[config.mk]
export PLATFORM = asap7
export DESIGN_NAME = vga_sync_generator
export DESIGN_NICKNAME = d
export VERILOG_FILES = /design/src/rtl/vga_sync_generator.sv
export SDC_FILE = /design/constraint.sdc
export NUM_CORES = 1
export LEC_CHECK = 0
export ABC_AREA = 1
export CORE_ASPECT_RATIO = 0.5
export CORE_MARGIN = 2
export CORE_UTILIZATION = 50
export CORNER = BC
export DETAILED_ROUTE_END_ITERATION = 6
export DONT_BUFFER_PORTS = 1
export PLACE_DENSITY_LB_ADDON = 0.05
export SLEW_MARGIN = 40
export SYNTH_ARGS = -nofsm -noshare
export SYNTH_HDL_FRONTEND = slang
export SYNTH_SLANG_ARGS = --single-unit
export TNS_END_PERCENT = 20
[constraint.sdc]
# times in ps, capacitances in fF
create_clock -name clk_100MHZ -period 335 [get_ports clk_100MHZ]
set_input_delay 67 -clock clk_100MHZ [delete_from_list [all_inputs] [get_ports clk_100MHZ]]
set_output_delay 67 -clock clk_100MHZ [all_outputs]
set_load 5 [all_outputs]
[src/rtl/vga_sync_generator.sv]
// VGA sync timing generator: pixel-enable strobe from the system clock, h/v counters,
// and registered sync/blank/frame-start outputs decoded from the next counter state.
module vga_sync_generator #(
    parameter int CLK_DIV  = 4,
    parameter int H_ACTIVE = 640,
    parameter int H_FP     = 16,
    parameter int H_SYNC   = 96,
    parameter int H_BP     = 48,
    parameter int V_ACTIVE = 480,
    parameter int V_FP     = 10,
    parameter int V_SYNC   = 2,
    parameter int V_BP     = 33,
    parameter int SYNC_POL = 0
) (
    input  logic       clk_100MHZ,
    input  logic       reset,
    output logic       pix_tick,
    output logic       hsync,
    output logic       vsync,
    output logic       video_on,
    output logic [9:0] h_count,
    output logic [9:0] v_count,
    output logic       frame_start
);

    localparam int H_TOTAL = H_ACTIVE + H_FP + H_SYNC + H_BP;
    localparam int V_TOTAL = V_ACTIVE + V_FP + V_SYNC + V_BP;
    localparam int DIV_W   = (CLK_DIV > 1) ? $clog2(CLK_DIV) : 1;

    localparam logic [DIV_W-1:0] DIV_LAST = DIV_W'(CLK_DIV - 1);
    localparam logic [9:0] H_LAST   = 10'(H_TOTAL - 1);
    localparam logic [9:0] V_LAST   = 10'(V_TOTAL - 1);
    localparam logic [9:0] H_VIS    = 10'(H_ACTIVE);
    localparam logic [9:0] V_VIS    = 10'(V_ACTIVE);
    localparam logic [9:0] HS_FIRST = 10'(H_ACTIVE + H_FP);
    localparam logic [9:0] HS_LAST  = 10'(H_ACTIVE + H_FP + H_SYNC - 1);
    localparam logic [9:0] VS_FIRST = 10'(V_ACTIVE + V_FP);
    localparam logic [9:0] VS_LAST  = 10'(V_ACTIVE + V_FP + V_SYNC - 1);
    localparam logic       SYNC_ON  = (SYNC_POL != 0);

    logic [DIV_W-1:0] divider;
    logic [DIV_W-1:0] div_nxt;
    logic [9:0]       h_nxt;
    logic [9:0]       v_nxt;
    logic             wrap_frame;

    always_comb begin
        div_nxt    = (divider == DIV_LAST) ? '0 : divider + 1'b1;
        h_nxt      = h_count;
        v_nxt      = v_count;
        wrap_frame = 1'b0;
        if (pix_tick) begin
            if (h_count == H_LAST) begin
                h_nxt = '0;
                if (v_count == V_LAST) begin
                    v_nxt      = '0;
                    wrap_frame = 1'b1;
                end else begin
                    v_nxt = v_count + 10'd1;
                end
            end else begin
                h_nxt = h_count + 10'd1;
            end
        end
    end

    // Decodes use the next-state counters so they line up with h_count/v_count without skew.
    always_ff @(posedge clk_100MHZ) begin
        if (reset) begin
            divider     <= '0;
            pix_tick    <= 1'b0;
            h_count     <= '0;
            v_count     <= '0;
            video_on    <= 1'b1;
            hsync       <= ~SYNC_ON;
            vsync       <= ~SYNC_ON;
            frame_start <= 1'b0;
        end else begin
            divider     <= div_nxt;
            pix_tick    <= (div_nxt == DIV_LAST);
            h_count     <= h_nxt;
            v_count     <= v_nxt;
            video_on    <= (h_nxt < H_VIS) && (v_nxt < V_VIS);
            hsync       <= (h_nxt >= HS_FIRST && h_nxt <= HS_LAST) ? SYNC_ON : ~SYNC_ON;
            vsync       <= (v_nxt >= VS_FIRST && v_nxt <= VS_LAST) ? SYNC_ON : ~SYNC_ON;
            frame_start <= wrap_frame;
        end
    end

endmodule

==> impl_results.md, run 1 <==
- P&R area growth vs syn: 3.958%
- Chip height: 8.930 µm
- WL final: 425 µm
- Worst slew pin tran: 118.0 ps
- GPL Wtd Cong: 0.5367
- Startpoint Class: flip-flop
- GRT overflow: 0
- Minimum clock period: 213.7 ps
- CTS buffer count: 3
- Row Count: 17
- Leakage Power: 15.17 nW
- DP HPWL: 359.9 µm
- Final hold slack: 19.44 ps
- Final net count: 196
- Synth Net Count: 196
- Gate count of the mapped netlist: 194
- Die span in x: 13.86 µm
- Starting Density: 54.18%
- Post-DR wirelength/cell: 1.872 µm
- IO Pins: 27
- DRT iter0 DRCs: 21
- WP depth: 7
- Syn_area_per_cell: 0.1253 µm²
- Slew margin rel.: 63.12%
- Largest net degree at the start of global routing: 21
- Mapped cell area: 24.31 µm²
- N_diodes: 0
- FMAX: 4679 MHz
- Num Clock Sinks: 27
- CTS Hold Buffers Added: 0
- Setup TNS: 0 ps
- TritonRoute pass-1 iters: 5
- M2 WL: 180 µm
- Status: complete, no violations
- Vias per inst: 6.269
- Layout Utilization: 56.32%
- Flop-to-flop setup slack: 121 ps
- DRC Markers: 0
- Reg clk slew, reported paths: 36 ps
- DR WL M4: 53 µm
- CP max FO: 7
- Clock root buffer: BUFx2
- Global Route Usage Sum: 4.327%
- CP Cell Sequence: INVx5 > NAND3x1 > NOR2x1 > NAND2x1 > OAI21x1 > OA21x2 > NAND3x2
- Die area: 123.8 µm²
- Max-cap viol count: 0
- CP bufs+invs: 1
- RSZ-0062 raised after global routing: false
- Clock Path Buffers: 2
- First-pass GRT wire length: 678 µm
- Hold Crit Class: primary input to flip-flop
- Share of cells above drive strength 1: 26.94%
- Cell Pwr Density: 7990 nW/µm²
- Seq cells post-synth: 27
- Slowest stage delay, CP: 61 ps
- Core area: 44.86 µm²
- Cell count of the worst reg-to-reg path: 7
- Max Clock Skew: 3.785 ps
- Peak VDD IR: 2.426 mV
- Worst hold path depth: 1
- CTS tree: built
- CP Data Required Time: 364 ps
- Final setup fails: 0
- Vias in the first global route: 1335
- CP top delay family: simple AND/OR/NAND/NOR gates
- Slowest CP cell: DFFHQNx1
- Yosys cell types: 26
- Post-route ant nets: 0
- Period utilisation layout: 63.79%
- WL M3: 180 µm
- H-tree depth: 1
- Cts repair resizes: 0
- Post-CTS setup buffers: 0
- Slew Limit Fails: 0
- Crit path DAT: 243 ps
- Setup Crit Path Kind: flip-flop to flip-flop
- Port Buffers: 0
- YS warnings: 1
- Total number of vias: 1423
- Fin. Hold Viols: 0
- Clock Latency Late Sink: 39 ps
- Post-synthesis sequential area ratio: 32.39%
- CP endpoint kind: flip-flop
per-layer routing:
metal	track usage, %	share of wire, %	up-vias
M7	0	0	-
M6	0	0	0
M5	0.6787	2.6	0
M4	2.677	12	14
M3	7.866	42	67
M2	9.851	42	744
M1	-	-	598
layout make-up:
cell class / count / area (µm²)
multi-input cells: 125 / 14.13
inverters: 37 / 1.823
well taps: 34 / 0.9914
clock buffers: 4 / 0.4520
fillers: 247 / 19.60
flip-flops and latches: 27 / 7.873
Yosys cell counts:
cell	instances	area share, %
AND2x2	8	2.9
AND3x1	14	5.0
AND3x2	1	0.42
AND4x1	1	0.42
AO21x1	3	1.1
AOI21x1	9	4.3
BUFx2	3	0.90
BUFx4f	1	0.48
BUFx6f	1	0.60
DFFHQNx1	27	32
INVx1	31	5.6
INVx2	3	0.72
INVx4	1	0.36
INVx5	2	0.84
NAND2x1	14	5.0
NAND2x2	8	4.8
NAND3x1	8	5.3
NAND3x2	1	1.2
NOR2x1	20	7.2
NOR2x2	12	7.2
NOR3x1	3	2.0
OA211x2	1	0.48
OA21x2	7	2.9
OAI21x1	10	4.8
OR4x1	1	0.42
XOR2x2	4	2.6
flip-flops by register name, indices dropped and copies added, names as in the netlist:
name	flops
frame_start	1
hsync	1
video_on	1
v_count	10
divider	2
h_count	10
pix_tick	1
vsync	1
cell usage in the layout, fill, tap and decap left out, drive strengths merged:
cell type	synthesis	final
AO21	3	3
XOR2	4	4
NOR3	3	3
AND4	1	1
OAI21	10	10
NAND3	9	9
OA211	1	1
AND3	15	15
AND2	8	8
NAND2	22	22
INV	37	37
NOR2	32	32
AOI21	9	9
BUF	5	4
OR4	1	1
OA21	7	7
DFFHQN	27	27
metrics by stage:
stage / cells / power [W] / worst slack, ps / instance area [µm²]
4_1_cts: 227 / 0.0002032 / 119.8 / 25.27
5_1_grt: 227 / 0.0002074 / 111.5 / 25.27
6_report: 227 / 0.0002019 / 121.3 / 25.27
3_5_place_dp: 223 / 0.0001347 / 122.0 / 24.82
2_1_floorplan: 194 / 0.0001353 / 136.9 / 24.30
3_3_place_gp: 223 / 0.0001347 / 123.3 / 24.82
worst paths after layout:
| kind | from | endpoint |
|---|---|---|
| min | reset | v_count[3] |
| max | pix_tick | hsync |
| max reg2reg | pix_tick | hsync |
| min reg2reg | divider[1] | pix_tick |
cells by family (layout without fill, tap and decap cells):
group / Yosys count / in the layout / synth area share [%]
simple gates: 91 / 91 / 41.87
compound gates: 30 / 30 / 13.62
xor+xnor: 4 / 4 / 2.639
flops: 27 / 27 / 32.39
buf+inv: 42 / 41 / 9.478
report_power, final:
| part | switching (W) | internal [W] | total, W |
|---|---|---|---|
| combinational | 0.00000436 | 0.00000190 | 0.00000627 |
| sequential | 0.00000131 | 0.000122 | 0.000124 |
| clock | 0.0000393 | 0.0000328 | 0.0000720 |
| total | 0.0000449 | 0.000157 | 0.000202 |
Note: power is estimated with default switching activity, not from simulation.
==> run 2, diff against run 1 <==
==> constraint.sdc (replaced) <==
# times in ps, capacitances in fF
create_clock -name clk_100MHZ -period 220 [get_ports clk_100MHZ]
set_input_delay 44 -clock clk_100MHZ [delete_from_list [all_inputs] [get_ports clk_100MHZ]]
set_output_delay 44 -clock clk_100MHZ [all_outputs]
set_load 5 [all_outputs]
==> impl_results.md, run 2 (synthesis gave the netlist of run 1 again) <==
- Status: complete, no violations
- Clock root buffer: BUFx2
- Worst slew pin tran: 52.64 ps
- Leakage Power: 16.12 nW
- M2 WL: 193 µm
- Starting Density: 54.18%
- Setup TNS: 0 ps
- CP Data Required Time: 250 ps
- Slew Limit Fails: 0
- Post-DR wirelength/cell: 1.802 µm
- Fin. Hold Viols: 0
- GPL Wtd Cong: 0.5265
- DP HPWL: 357.8 µm
- Num Clock Sinks: 27
- Cell Pwr Density: 10830 nW/µm²
- H-tree depth: 1
- RSZ-0062 raised after global routing: false
- Worst setup margin: 14.20 ps
- Period utilisation layout: 93.55%
- Clock Path Buffers: 2
- Row Count: 17
- Reg clk slew, reported paths: 34 ps
- Die span in x: 13.86 µm
- IO Pins: 27
- Die area: 123.8 µm²
- CP endpoint kind: flip-flop
- CP max FO: 6
- Crit path DAT: 236 ps
- Largest registers: h_count (10), v_count (10), divider (2)
- GRT overflow: 0
- DR WL M4: 44 µm
- CTS Hold Buffers Added: 1
- Vias per inst: 6.241
- Peak VDD IR: 2.988 mV
- Max Clock Skew: 4.277 ps
- WL final: 427 µm
- Startpoint Class: flip-flop
- First-pass GRT wire length: 698 µm
- Max-cap viol count: 0
- Global Route Usage Sum: 4.366%
- Core area: 44.86 µm²
- Most common cell after layout, fill and taps aside: INVx1
- Minimum clock period: 205.8 ps
- Cts repair resizes: 0
- Post-route ant nets: 0
- Most frequent cells in the layout: 31 x INVx1, 27 x DFFHQNx1, 20 x NOR2x1
- CTS tree: built
- TritonRoute pass-1 iters: 3
- Share of cells above drive strength 1: 30.54%
- Setup Crit Path Kind: flip-flop to flip-flop
- DRT iter0 DRCs: 46
- Hold Crit Class: primary input to flip-flop
- P&R area growth vs syn: 6.838%
- Port Buffers: 0
- N_diodes: 0
- DRC Markers: 0
- WL M3: 171 µm
- Clock Latency Late Sink: 39 ps
- Largest net degree at the start of global routing: 18
- Final setup fails: 0
- CTS buffer count: 3
- Final net count: 206
- Slew margin rel.: 83.55%
- Total number of vias: 1479
- Vias in the first global route: 1411
- FMAX: 4859 MHz
- Pre-CTS setup slack: 18.03 ps
- Chip height: 8.930 µm
- Post-CTS setup buffers: 0
run 2: changes by cell type in the layout (fill, tap and decap cells not counted):
| cell | previous run | this run |
|---|---|---|
| BUFx3 | 0 | 9 |
| BUFx2 | 3 | 5 |
| BUFx12 | 1 | 0 |
run 2: routing by layer:
layer	vias to the layer above	global-route usage (%)	share of wire (%)
M1	618	-	-
M2	784	10.51	45
M3	61	7.359	40
M4	16	2.425	10
M5	0	1.052	4.0
M6	0	0	0
M7	-	0	0
run 2: power by group:
group          switching [W]  internal, W  total (W)
combinational     0.00000803   0.00000389  0.0000119
sequential        0.00000166     0.000186   0.000188
clock              0.0000570    0.0000245  0.0000815
total              0.0000667     0.000215   0.000281
run 2: worst max-delay path: stages (launching register included):
cell and delay, ps:
DFFHQNx1 55, NOR2x2 21, NAND3x1 23, INVx1 18, NAND3x1 19, OAI21x1 13, NAND2x2 12, NOR2x1 16
NAND3x1 16
run 2: final cells by class:
type	count	area [µm²]
Clock buffer	4	0.2916
Fill cell	249	18.90
Inverter	37	1.823
Multi-Input combinational cell	125	14.13
Sequential cell	27	7.873
Tap cell	34	0.9914
Timing Repair Buffer	10	0.8602
run 2: metrics by stage:
step           utilization, %  instances  hold slack (ps)  area [µm²]  total power (W)
3_5_place_dp            57.07        232            42.26       25.60        0.0002059
6_report                57.88        237            6.846       25.97        0.0002813
4_1_cts                 57.88        237            5.468       25.97        0.0002829
5_1_grt                 57.88        237            5.048       25.97        0.0002880
3_3_place_gp            57.07        232            42.27       25.60        0.0002059
2_1_floorplan               -        194            41.62       24.30        0.0002061
run 2: final timing paths:
kind               from    endpoint  slack [ps]  depth (start not counted)
min reg2reg  divider[1]    pix_tick          45                          2
min               reset  v_count[8]           7                          2
max          v_count[0]       vsync          14                          8
max reg2reg  v_count[0]       vsync          14                          8
